## config.mk

```make
export PLATFORM = asap7
export DESIGN_NAME = mult_ctrl_flat
export DESIGN_NICKNAME = d
export VERILOG_FILES = /design/src/rtl/mult_ctrl_pkg.sv /design/src/rtl/mult_ctrl_if.sv /design/src/rtl/mult_ctrl.sv /design/src/flat_wrapper.sv
export SDC_FILE = /design/constraint.sdc
export NUM_CORES = 1
export LEC_CHECK = 0
export CAP_MARGIN = 20
export CELL_PAD_IN_SITES_DETAIL_PLACEMENT = 1
export CELL_PAD_IN_SITES_GLOBAL_PLACEMENT = 2
export CORE_AREA = 2 2 6.1 6.3
export CORNER = WC
export DETAILED_ROUTE_END_ITERATION = 8
export DIE_AREA = 0 0 8.1 8.3
export DONT_BUFFER_PORTS = 1
export MAX_ROUTING_LAYER = M5
export PLACE_DENSITY_LB_ADDON = 0.1
export SLEW_MARGIN = 20
export SYNTH_ARGS = -nofsm -noshare
export SYNTH_HDL_FRONTEND = slang
export SYNTH_SLANG_ARGS = --single-unit
```

## constraint.sdc

```tcl
# times in ps, capacitances in fF
create_clock -name clk -period 345 [get_ports clk]
set_input_delay 51.75 -clock clk [delete_from_list [all_inputs] [get_ports clk]]
set_output_delay 51.75 -clock clk [all_outputs]
set_load 5 [all_outputs]
```

## src/rtl/mult_ctrl_pkg.sv

```systemverilog
// Shared types for the shift-add multiplier sequencer: FSM state encoding
// and the default multiplier width.
package mult_pkg;

  localparam int N_DEFAULT = 4;

  typedef enum logic [2:0] {
    IDLE = 3'd0,
    LOAD = 3'd1,
    TEST = 3'd2,
    ADDS = 3'd3,
    SHFT = 3'd4,
    DONE = 3'd5
  } state_t;

endpackage

```

## src/rtl/mult_ctrl_if.sv

```systemverilog
// Start/done handshake plus datapath strobes between the multiplier sequencer
// (master) and its client and regs block (slave).
interface mult_ctrl_if;

  logic start;
  logic lsb;
  logic LOAD;
  logic ADD;
  logic SHIFT;
  logic busy;
  logic done;

  modport master (
    input  start, lsb,
    output LOAD, ADD, SHIFT, busy, done
  );

  modport slave (
    output start, lsb,
    input  LOAD, ADD, SHIFT, busy, done
  );

endinterface

```

## src/rtl/mult_ctrl.sv

```systemverilog
// Sequencer for the shift-add multiplier: loads the multiplier, then runs N
// test/add/shift steps steered by register[0] and pulses done at the end.
module mult_ctrl
  import mult_pkg::*;
#(
  parameter int N = N_DEFAULT
) (
  input  logic        clk,
  input  logic        reset,
  mult_ctrl_if.master bus
);

  localparam int              CW   = (N > 1) ? $clog2(N) : 1;
  localparam logic [CW-1:0]   LAST = CW'(N - 1);

  state_t        state_q, state_d;
  logic [CW-1:0] count_q, count_d;

  // NOTE: sequential state uses non-blocking assignments so every register
  // samples the pre-edge value of every other register.
  always_ff @(posedge clk) begin
    if (reset) begin
      state_q <= IDLE;
      count_q <= '0;
    end else begin
      state_q <= state_d;
      count_q <= count_d;
    end
  end

  // NOTE: every signal driven here gets a default first, so no path through
  // the case statement can leave one unassigned and infer a latch.
  always_comb begin
    state_d   = state_q;
    count_d   = count_q;
    bus.LOAD  = 1'b0;
    bus.ADD   = 1'b0;
    bus.SHIFT = 1'b0;
    bus.busy  = 1'b1;
    bus.done  = 1'b0;

    // Outputs depend on state_q alone; inputs only steer state_d/count_d.
    case (state_q)
      IDLE: begin
        bus.busy = 1'b0;
        if (bus.start) state_d = LOAD;
      end
      LOAD: begin
        bus.LOAD = 1'b1;
        count_d  = '0;
        state_d  = TEST;
      end
      TEST: begin
        state_d = bus.lsb ? ADDS : SHFT;
      end
      ADDS: begin
        bus.ADD = 1'b1;
        state_d = SHFT;
      end
      SHFT: begin
        bus.SHIFT = 1'b1;
        if (count_q == LAST) begin
          state_d = DONE;
        end else begin
          count_d = count_q + CW'(1);
          state_d = TEST;
        end
      end
      DONE: begin
        bus.done = 1'b1;
        state_d  = IDLE;
      end
      default: begin
        bus.busy = 1'b0;
        state_d  = IDLE;
      end
    endcase
  end

endmodule
```

## src/flat_wrapper.sv

```systemverilog
// flat-port wrapper written by rule: the top's interface ports become plain ports
module mult_ctrl_flat import mult_pkg::*;
#(
  parameter int N = N_DEFAULT
)
  (clk, reset, bus_start, bus_lsb, bus_LOAD, bus_ADD, bus_SHIFT, bus_busy, bus_done);
  mult_ctrl_if bus_i ();
  input  logic clk;
  input  logic reset;
  input wire logic [$bits(bus_i.start)-1:0] bus_start;
  input wire logic [$bits(bus_i.lsb)-1:0] bus_lsb;
  output wire logic [$bits(bus_i.LOAD)-1:0] bus_LOAD;
  output wire logic [$bits(bus_i.ADD)-1:0] bus_ADD;
  output wire logic [$bits(bus_i.SHIFT)-1:0] bus_SHIFT;
  output wire logic [$bits(bus_i.busy)-1:0] bus_busy;
  output wire logic [$bits(bus_i.done)-1:0] bus_done;
  assign bus_i.start = bus_start;
  assign bus_i.lsb = bus_lsb;
  assign bus_LOAD = bus_i.LOAD;
  assign bus_ADD = bus_i.ADD;
  assign bus_SHIFT = bus_i.SHIFT;
  assign bus_busy = bus_i.busy;
  assign bus_done = bus_i.done;
  mult_ctrl #(.N(N)) u_core (.clk(clk), .reset(reset), .bus(bus_i));
endmodule
```

# Yosys cells after proc, flatten, opt, wreduce, memory -nomap -nowiden
# Cells that the tools add are included.
# word_totals
input_bits	4
regBits	5
output_inout_bits	5
# classes
reduce_logical	4
muxes	11
n_eq_ne	8
n_addsub	1
# ops
cell	n
$pmux W3 S5	1
$mux W3	3
$eq A3 B2 Y1 const B	2
$eq A3 B3 Y1 const B	2
$mux W1	5
$reduce_or A5 Y1	1
$ne A2 B2 Y1 const B	2
$pmux W2 S2	1
$eq A3 B1 Y1 const B	1
$logic_not A3 Y1	1
$add A2 B1 Y2 const B	1
$eq A2 B2 Y1 const B	1
$mux W2	1
$reduce_and A2 Y1	1
$reduce_bool A2 Y1	1

# Depth between registers and ports, before layout
# Gate-level depths: netlist of the first run.
# logic_depth
word_depth	3
depth_mapped	5
mapped_depth_nobuf	3

# Least setup slack after synthesis of the first run
# Ideal clock, no wire load.
# synth_path
kind	register to register
start	register u_core.state_q[1]
end	register u_core.count_q[0]
arrival_time_ps	242.9
n_path_buf	2
path_slack_ps	74.8
path_stages_with_launch	6
setup_time_ps	27.3
required_ps	317.7
period_less_slack_ps	270.2
cell_sequence	DFFHQNx1 > BUFx6f > NAND2x2 > NOR2x1 > AO32x1 > BUFx3
# synth_via
elab_chain_len	3
word_cells_on_any_way	6
cone_classes	eq/ne (3); mux (1); reduce/logical (2)
# synth_lines
item	line_no	rtl
start: declaration	mult_ctrl.sv:16	state_t state_q, state_d;
start signal: assignment	mult_ctrl.sv:26	state_q <= state_d;
$eq A3 B3 Y1 / $eq A3 B1 Y1 (equally long branches)	mult_ctrl.sv:43	case (state_q)
$ne A2 B2 Y1 (no line) / $reduce_bool A2 Y1 (equally long branches)	--	
$reduce_and A2 Y1 (no line)	--	
end signal: assignment	mult_ctrl.sv:27	count_q <= count_d;
end: declaration	mult_ctrl.sv:17	logic [CW-1:0] count_q, count_d;
# Several ways; a longest one is shown, not always the timed one.
# A chain may end at the register's enable or synchronous reset.

# Worst setup path after layout of the first run
# layout_path
start	register u_core.state_q[1]
end	output port bus_SHIFT
# layout_via
elab_chain_len	2
# layout_lines
item	line_no	rtl
$eq A3 B3 Y1	mult_ctrl.sv:43	
$mux W1	mult_ctrl.sv:43	
end: declaration	flat_wrapper.sv:14	output wire logic [$bits(bus_i.SHIFT)-1:0] bus_SHIFT;
# No other way between the ends.

==> impl_metrics.env, run 1 <==
export IMPL_status="complete, no violations"
export IMPL_via_per_inst=4.961
export IMPL_critical_path_class="reg -> out"
export IMPL_multiInputGateArea_um2=2.843
export IMPL_crit_chain="NAND2x2, NOR2x1, BUFx2"
export IMPL_synth_nets=48
export IMPL_syn_avg_cell_area_um2=0.1256
export IMPL_seq_area_um2=1.473
export IMPL_fmax_ghz=2.997
export IMPL_switching_share_pct=31.10
export IMPL_avgRoutedWirePerCell_um=1.390
export IMPL_synth_cell_types=19
export IMPL_hold_path_class="in -> reg"
export IMPL_layout_setup_ws_ps=11.29
export IMPL_cp_num_buf_inv=1
export IMPL_ys_seq_area_share_pct=26.39
export IMPL_rows=15
export IMPL_drcViolationCount=0
export IMPL_holdWs_ps=19.07
export IMPL_core_um2=16.18
export IMPL_dp_slack_ps=49.29
export IMPL_detailed_place_hpwl_um=83.40
export IMPL_intPower_mw=0.02821
export IMPL_root_buffer="BUFx2"
export IMPL_area_growth_pct=12.66
export IMPL_cts_clk_slew_worst_paths_ps=18
export IMPL_p_leak_nw=78.72
export IMPL_cp_top_family="flip-flops"
export IMPL_crit_slowest_cell="DFFHQNx2"
export IMPL_die_w_um=8.100
export IMPL_finalSetupViolCount=0
export IMPL_clock_power_share_pct=35.1
export IMPL_grt_overflow_total=0
export IMPL_drt_iter0_drc=10
export IMPL_arrival_ps=282
export IMPL_start_kind="flip-flop"
export IMPL_final_hold_viol_count=0
export IMPL_vias=382
export IMPL_fillers=110
export IMPL_postLayoutCoreUtil_pct=38.47
export IMPL_cts_buffers=3
export IMPL_wl_um=107
export IMPL_final_common_cell="BUFx2"
export IMPL_crit_path_end_kind="primary output"
export IMPL_hp_start="reset"
export IMPL_worstMarginPinSlew_ps=72.81
export IMPL_htree_levels=1
export IMPL_clock_skew_ps=2.296
export IMPL_ys_ff_latch=5
export IMPL_p_sw_mw=0.01277
export IMPL_combPwrFrac_pct=25.9
export IMPL_grt_max_degree=11
export IMPL_layout_common_cells="BUFx2 (8), INVx1 (6), OA21x2 (5), OA211x2 (5), DFFHQNx1 (4)"
export IMPL_power_density_nw_per_um2=6596
export IMPL_relSlewSlack_pct=77.25
export IMPL_finalCriticalPeriod_ps=333.7
export IMPL_crit_start="u_core.state_q[1]"
export IMPL_max_stage_delay_ps=120
export IMPL_drv_slew=0
export IMPL_track_usage_pct=2.826
export IMPL_clockBufferDepth=2
export IMPL_syn_inst=44
export IMPL_cts_tree="done"
export IMPL_io_pins=9
export IMPL_fin_crit_sh_pct=96.73
export IMPL_finalWeightedCongestion=0.5163
export IMPL_crit_required_ps=293
export IMPL_ir_drop_uv=1330
export IMPL_p_total_mw=0.04106
export IMPL_placed_area_um2=5.759
export IMPL_start_util_pct=34.14
export IMPL_drtPass1Iterations=2
export IMPL_drtAntennaViolNets=0
export IMPL_grt_pass1_vias=392
export IMPL_die_h_um=8.300
export IMPL_dieArea_um2=67.23
export IMPL_portBuffers=0
export IMPL_crit_path_max_fanout=6
export IMPL_grt_pass1_wl_um=178
export IMPL_netlist_area_um2=5.526
export IMPL_drive_gt1_share_pct=59.57
export IMPL_finalNetCount=52
export IMPL_r2r_start="u_core.state_q[1]"
export IMPL_design_area_um2=6.226
export IMPL_insertedDiodeCount=0
export IMPL_clk_latency_ps=52
export IMPL_cts_sinks=5
export IMPL_ys_warn_count=1
export IMPL_p_seq_share_pct=39.0
export IMPL_drv_cap=0
-- registers in the layout (all words and copies together), names as in the netlist --
name	flops
u_core.state_q	3
u_core.count_q	2
-- worst paths after layout --
kind | to | slack, ps | depth (start not counted)
worst max-delay path | bus_SHIFT | 11 | 3
worst min-delay path | u_core.count_q[1] | 19 | 2
worst max register to register | u_core.state_q[1] | 64 | 3
worst min register to register | u_core.count_q[0] | 115 | 1
-- cells in the mapped netlist --
master	n	area [µm²]
OA31x2	1	0.2187
OA211x2	5	0.5832
OR2x2	1	0.08748
INVx1	6	0.2624
OR3x1	1	0.08748
DFFHQNx1	5	1.458
AND5x1	1	0.1166
BUFx3	2	0.1750
BUFx12f	1	0.2624
BUFx6f	3	0.4374
OA21x2	5	0.5103
AO21x1	2	0.1750
AND2x2	1	0.08748
AND3x1	2	0.1750
AO32x1	1	0.1166
AND4x2	1	0.1166
INVx5	1	0.1021
NAND2x2	2	0.2916
NOR2x1	3	0.2624
-- power groups by stage --
stage	Clock, mW	Sequential, mW	Combinational (mW)
floorplan	0	0.0155	0.0125
global placement	0	0.0165	0.0100
detailed placement	0	0.0165	0.0100
CTS	0.0146	0.0161	0.0104
global route	0.0152	0.0161	0.0112
finish	0.0144	0.0160	0.0106
-- cell type report --
class                      count  area share (%)
inverter                       7           5.855
tap                           30           14.05
timing repair buffer           5           6.089
clock buffer                   4           4.684
multi-input combinational     26           45.67
sequential                     5           23.65
-- per-stage QoR --
step / setup TNS [ps] / instances
after global placement: 0 / 71
after detailed placement: 0 / 71
after CTS: 0 / 76
final: 0 / 77
after global routing: -0.1531 / 77
after floorplan: 0 / 44
-- metal layers --
| layer | vias up | wire length [µm] | GRT usage [%] |
|---|---|---|---|
| M1 | 154 | - | - |
| M2 | 196 | 37 | 3.934 |
| M3 | 26 | 46 | 3.296 |
| M4 | 6 | 14 | 1.740 |
| M5 | 0 | 8 | 1.991 |
| M6 | 0 | 0 | - |
| M7 | - | 0 | - |
-- timing repair --
action                                  4_1_cts  5_1_grt
endpoints found under the setup margin        3        2
hold buffers                                  0        0
pin swaps                                     0        0
resized for setup                             1        1
setup buffers                                 1        1
-- logic make-up (layout without fill, tap and decap cells) --
family | count (synthesis) | in the layout | synth area share [%]
and+or+nand+nor | 12 | 12 | 22.16
AOI/OAI and AO/OA | 14 | 14 | 29.02
buffers and inverters | 13 | 16 | 22.43
DFF | 5 | 5 | 26.39
Note: power is estimated with default switching activity, not from simulation.
==> run 2: changes to the inputs <==
- clock period: 345 -> 394 ps (I/O delays scaled with it)
==> impl_metrics.env, run 2 (same netlist as run 1, synthesis figures left out) <==
export IMPL_status="complete, no violations"
export IMPL_finalSetupViolCount=0
export IMPL_cts_buffers=3
export IMPL_intPower_mw=0.02402
export IMPL_portBuffers=0
export IMPL_area_growth_pct=5.274
export IMPL_grt_pass1_vias=368
export IMPL_grt_pass1_wl_um=169
export IMPL_crit_path_max_fanout=9
export IMPL_largestRegisters="u_core.state_q (3), u_core.count_q (2)"
export IMPL_ir_drop_uv=1257
export IMPL_switching_share_pct=31.71
export IMPL_stdcell_count=72
export IMPL_rsz0062_at_grt="false"
export IMPL_seq_area_um2=1.458
export IMPL_fmax_ghz=2.670
export IMPL_grt_overflow_total=0
export IMPL_finalCriticalPeriod_ps=374.5
export IMPL_crit_path_end_kind="primary output"
export IMPL_via_per_inst=4.806
export IMPL_dieArea_um2=67.23
export IMPL_wl_um=105
export IMPL_p_sw_mw=0.01119
export IMPL_placed_area_um2=5.526
export IMPL_finalNetCount=47
export IMPL_cp_endpoint="bus_done"
export IMPL_drt_iter0_drc=18
export IMPL_insertedDiodeCount=0
export IMPL_io_pins=9
export IMPL_largest_reg_flops=3
export IMPL_fin_crit_sh_pct=95.06
export IMPL_drtAntennaViolNets=0
export IMPL_final_hold_viol_count=0
export IMPL_fillers=105
export IMPL_finalWeightedCongestion=0.5303
export IMPL_die_w_um=8.100
export IMPL_crit_chain="INVx1, AND3x1"
export IMPL_hold_buffers=0
export IMPL_grt_max_degree=11
export IMPL_combPwrFrac_pct=21.3
export IMPL_hold_path_class="in -> reg"
export IMPL_max_stage_delay_ps=123
export IMPL_core_um2=16.18
export IMPL_rows=15
export IMPL_clk_latency_ps=52
export IMPL_critical_path_class="reg -> out"
export IMPL_crit_required_ps=335
export IMPL_fin_setup_tns_ps=0
export IMPL_clock_skew_ps=2.270
export IMPL_start_util_pct=34.14
export IMPL_layout_common_cells="INVx1 (6), OA21x2 (5), OA211x2 (5), DFFHQNx1 (5), BUFx2 (4)"
export IMPL_multiInputGateArea_um2=2.829
export IMPL_reg2reg_depth=2
export IMPL_r2r_start="u_core.state_q[2]"
export IMPL_cts_resized_gates=0
export IMPL_detailed_place_hpwl_um=86.60
export IMPL_crit_start="u_core.state_q[0]"
export IMPL_start_kind="flip-flop"
export IMPL_drtPass1Iterations=2
export IMPL_drv_cap=0
export IMPL_clockBufferDepth=2
export IMPL_relSlewSlack_pct=49.38
export IMPL_cts_clk_slew_worst_paths_ps=19
export IMPL_cts_sinks=5
export IMPL_worstMarginPinSlew_ps=162.0
export IMPL_p_seq_share_pct=42.2
export IMPL_reg2reg_to="u_core.count_q[0]"
export IMPL_track_usage_pct=2.730
export IMPL_arrival_ps=315
export IMPL_cts_tree="done"
export IMPL_vias=346
export IMPL_htree_levels=1
export IMPL_drv_slew=0
export IMPL_top_register="u_core.state_q"
export IMPL_design_area_um2=5.817
export IMPL_dp_cells=68
export IMPL_root_buffer="BUFx2"
export IMPL_reg2reg_slack_ps=87
export IMPL_die_h_um=8.300
export IMPL_drive_gt1_share_pct=50.00
export IMPL_p_leak_nw=69.28
export IMPL_cts_setup_buffers=0
export IMPL_avgRoutedWirePerCell_um=1.458
export IMPL_postLayoutCoreUtil_pct=35.95
export IMPL_crit_slowest_cell="DFFHQNx1"
export IMPL_power_density_nw_per_um2=6064
export IMPL_drcViolationCount=0
export IMPL_clock_power_share_pct=36.6
export IMPL_final_common_cell="INVx1"
[run 2: power groups by stage]
stage | clock network (mW) | registers, mW | logic, mW
6_report | 0.0129 | 0.0149 | 0.00750
5_1_grt | 0.0135 | 0.0150 | 0.00792
4_1_cts | 0.0130 | 0.0149 | 0.00763
3_5_place_dp | 0 | 0.0152 | 0.00760
3_3_place_gp | 0 | 0.0152 | 0.00753
2_1_floorplan | 0 | 0.0136 | 0.0109
[run 2: worst min path at each step]
| stage | endpoint | from | cells after the start |
|---|---|---|---|
| global route | u_core.count_q[1] | reset | 2 |
| global placement | u_core.count_q[1] | reset | 2 |
| finish | u_core.count_q[1] | reset | 2 |
| detailed placement | u_core.count_q[1] | reset | 2 |
| CTS | u_core.count_q[1] | reset | 2 |
| floorplan | u_core.count_q[1] | reset | 2 |
[run 2: routing by layer]
metal  routed length (µm)  track usage [%]  part of all wire (%)  up-vias
M4                     16            1.740                    15        7
M6                      0                -                     0        0
M5                      7            1.991                   6.7        0
M2                     34            3.051                    32      180
M7                      0                -                     0        -
M1                      -                -                     -      144
M3                     46            3.760                    44       15
[run 2: layout make-up]
type | count | area share (%)
Multi-Input combinational cell | 26 | 48.62
Inverter | 7 | 6.266
Tap cell | 30 | 15.04
Sequential cell | 5 | 25.06
Clock buffer | 4 | 5.013
[run 2: metrics by stage]
step / hold WS [ps] / setup slack (ps) / power, mW
after CTS: 24.30 / 15.95 / 0.03551
after detailed placement: 83.52 / 77.66 / 0.02285
after global placement: 81.55 / 79.24 / 0.02274
after global routing: 24.67 / 3.841 / 0.03647
after floorplan: 79.17 / 123.8 / 0.02455
final: 24.96 / 19.46 / 0.03528
[run 2: worst max-delay path: cells and delay by family, from the launching register on]
family,cells,cell delay [ps]
buffers and inverters,1,57
DFF,1,123
and+or+nand+nor,1,81
==> run 3: changes to the inputs <==
- SETUP_SLACK_MARGIN: not set -> 50.0
==> impl_metrics.env, run 3 (same netlist as run 1, synthesis figures left out) <==
export IMPL_status="complete, no violations"
export IMPL_largest_reg_flops=3
export IMPL_drv_cap=0
export IMPL_fillers=106
export IMPL_cts_sinks=5
export IMPL_die_h_um=8.300
export IMPL_io_pins=9
export IMPL_layout_common_cells="BUFx2 (9), OA21x2 (5), INVx1 (5), OA211x2 (5)"
export IMPL_final_common_cell="BUFx2"
export IMPL_placed_area_um2=5.526
export IMPL_via_per_inst=4.744
export IMPL_top_register="u_core.state_q"
export IMPL_p_leak_nw=84.08
export IMPL_clock_skew_ps=2.529
export IMPL_vias=370
export IMPL_dp_cells=68
export IMPL_arrival_ps=279
export IMPL_finalCriticalPeriod_ps=338.3
export IMPL_avgRoutedWirePerCell_um=1.462
export IMPL_drcViolationCount=0
export IMPL_detailed_place_hpwl_um=86.60
export IMPL_stdcell_count=78
export IMPL_drtPass1Iterations=2
export IMPL_root_buffer="BUFx2"
export IMPL_design_area_um2=6.415
export IMPL_crit_path_max_fanout=8
export IMPL_dieArea_um2=67.23
export IMPL_m3WireLength_um=53
export IMPL_grt_pass1_vias=385
export IMPL_drt_iter0_drc=20
export IMPL_finalSetupViolCount=0
export IMPL_drv_slew=0
export IMPL_rows=15
export IMPL_critical_path_class="reg -> out"
export IMPL_hold_path_class="in -> reg"
export IMPL_cts_tree="done"
export IMPL_cts_clk_slew_worst_paths_ps=19
export IMPL_grt_max_degree=10
export IMPL_fin_setup_tns_ps=0
export IMPL_start_util_pct=34.14
export IMPL_grt_pass1_wl_um=176
export IMPL_fmax_ghz=2.956
export IMPL_portBuffers=0
export IMPL_drtAntennaViolNets=0
export IMPL_area_growth_pct=16.09
export IMPL_clockBufferDepth=2
export IMPL_wl_um=114
export IMPL_ir_drop_uv=1279
export IMPL_grt_overflow_total=0
export IMPL_crit_path_end_kind="primary output"
export IMPL_finalNetCount=53
export IMPL_final_hold_viol_count=0
export IMPL_track_usage_pct=2.839
export IMPL_wl_m4_um=15
export IMPL_fin_crit_sh_pct=85.86
export IMPL_start_kind="flip-flop"
export IMPL_power_density_nw_per_um2=5713
export IMPL_drt_m2_wl_um=37
export IMPL_cts_buffers=3
export IMPL_highest_layer="M5"
export IMPL_crit_required_ps=335
export IMPL_relSlewSlack_pct=70.77
export IMPL_core_um2=16.18
export IMPL_p_total_mw=0.03665
export IMPL_drive_gt1_share_pct=68.75
export IMPL_rsz0062_at_grt="true"
export IMPL_htree_levels=1
export IMPL_largestRegisters="u_core.state_q (3), u_core.count_q (2)"
export IMPL_finalWeightedCongestion=0.5303
export IMPL_clk_latency_ps=52
export IMPL_insertedDiodeCount=0
export IMPL_worstMarginPinSlew_ps=93.53
export IMPL_die_w_um=8.100
run 3: cell count changes in the layout (fill, tap and decap cells not counted), moves of 2 or more:
cell      before  now
AND3x1         2    0
BUFx2          4    9
DFFHQNx1       5    2
DFFHQNx2       0    3
AND3x2         0    2
run 3: routing by layer:
metal  vias to the layer above  global-route usage [%]
M5                           0                   1.991
M3                          15                   4.039
M2                         192                   3.154
M6                           0                       -
M7                           -                       -
M4                           7                   1.740
M1                         156                       -
run 3: timing repair:
action	4_1_cts	5_1_grt
hold buffers	0	0
setup endpoints to repair	5	3
setup buffers	4	2
gates resized for setup	6	0
run 3: report_power, final:
group,switching (mW),internal (mW)
sequential,0.00164,0.0131
clock,0.00492,0.00790
combinational,0.00496,0.00404
run 3: final cells by class:
| type | count | area [µm²] | area share, % |
|---|---|---|---|
| Clock buffer | 4 | 0.2916 | 4.545 |
| Inverter | 7 | 0.3791 | 5.909 |
| Multi-Input combinational cell | 26 | 2.858 | 44.55 |
| Sequential cell | 5 | 1.502 | 23.41 |
| Tap cell | 30 | 0.8748 | 13.64 |
| Timing Repair Buffer | 6 | 0.5103 | 7.955 |
run 3: critical path: stages (launching register included):
cell      delay (ps)
DFFHQNx2         123
INVx1             37
AND3x2            66
run 3: worst paths after layout:
| kind | startpoint | endpoint | slack (ps) | cells after the start |
|---|---|---|---|---|
| setup reg to reg | u_core.state_q[2] | u_core.state_q[1] | 68 | 5 |
| hold / removal | reset | u_core.count_q[1] | 25 | 2 |
| hold reg to reg | u_core.count_q[0] | u_core.count_q[0] | 109 | 1 |
| setup / recovery | u_core.state_q[1] | bus_ADD | 56 | 2 |
run 3: stage by stage:
step	hold WS, ps	util (%)	setup WS (ps)
global route	24.67	39.64	47.42
finish	25.00	39.64	55.72
global placement	81.55	34.14	79.24
CTS	24.30	38.74	51.48
detailed placement	83.52	34.14	77.66
floorplan	79.17	-	123.8
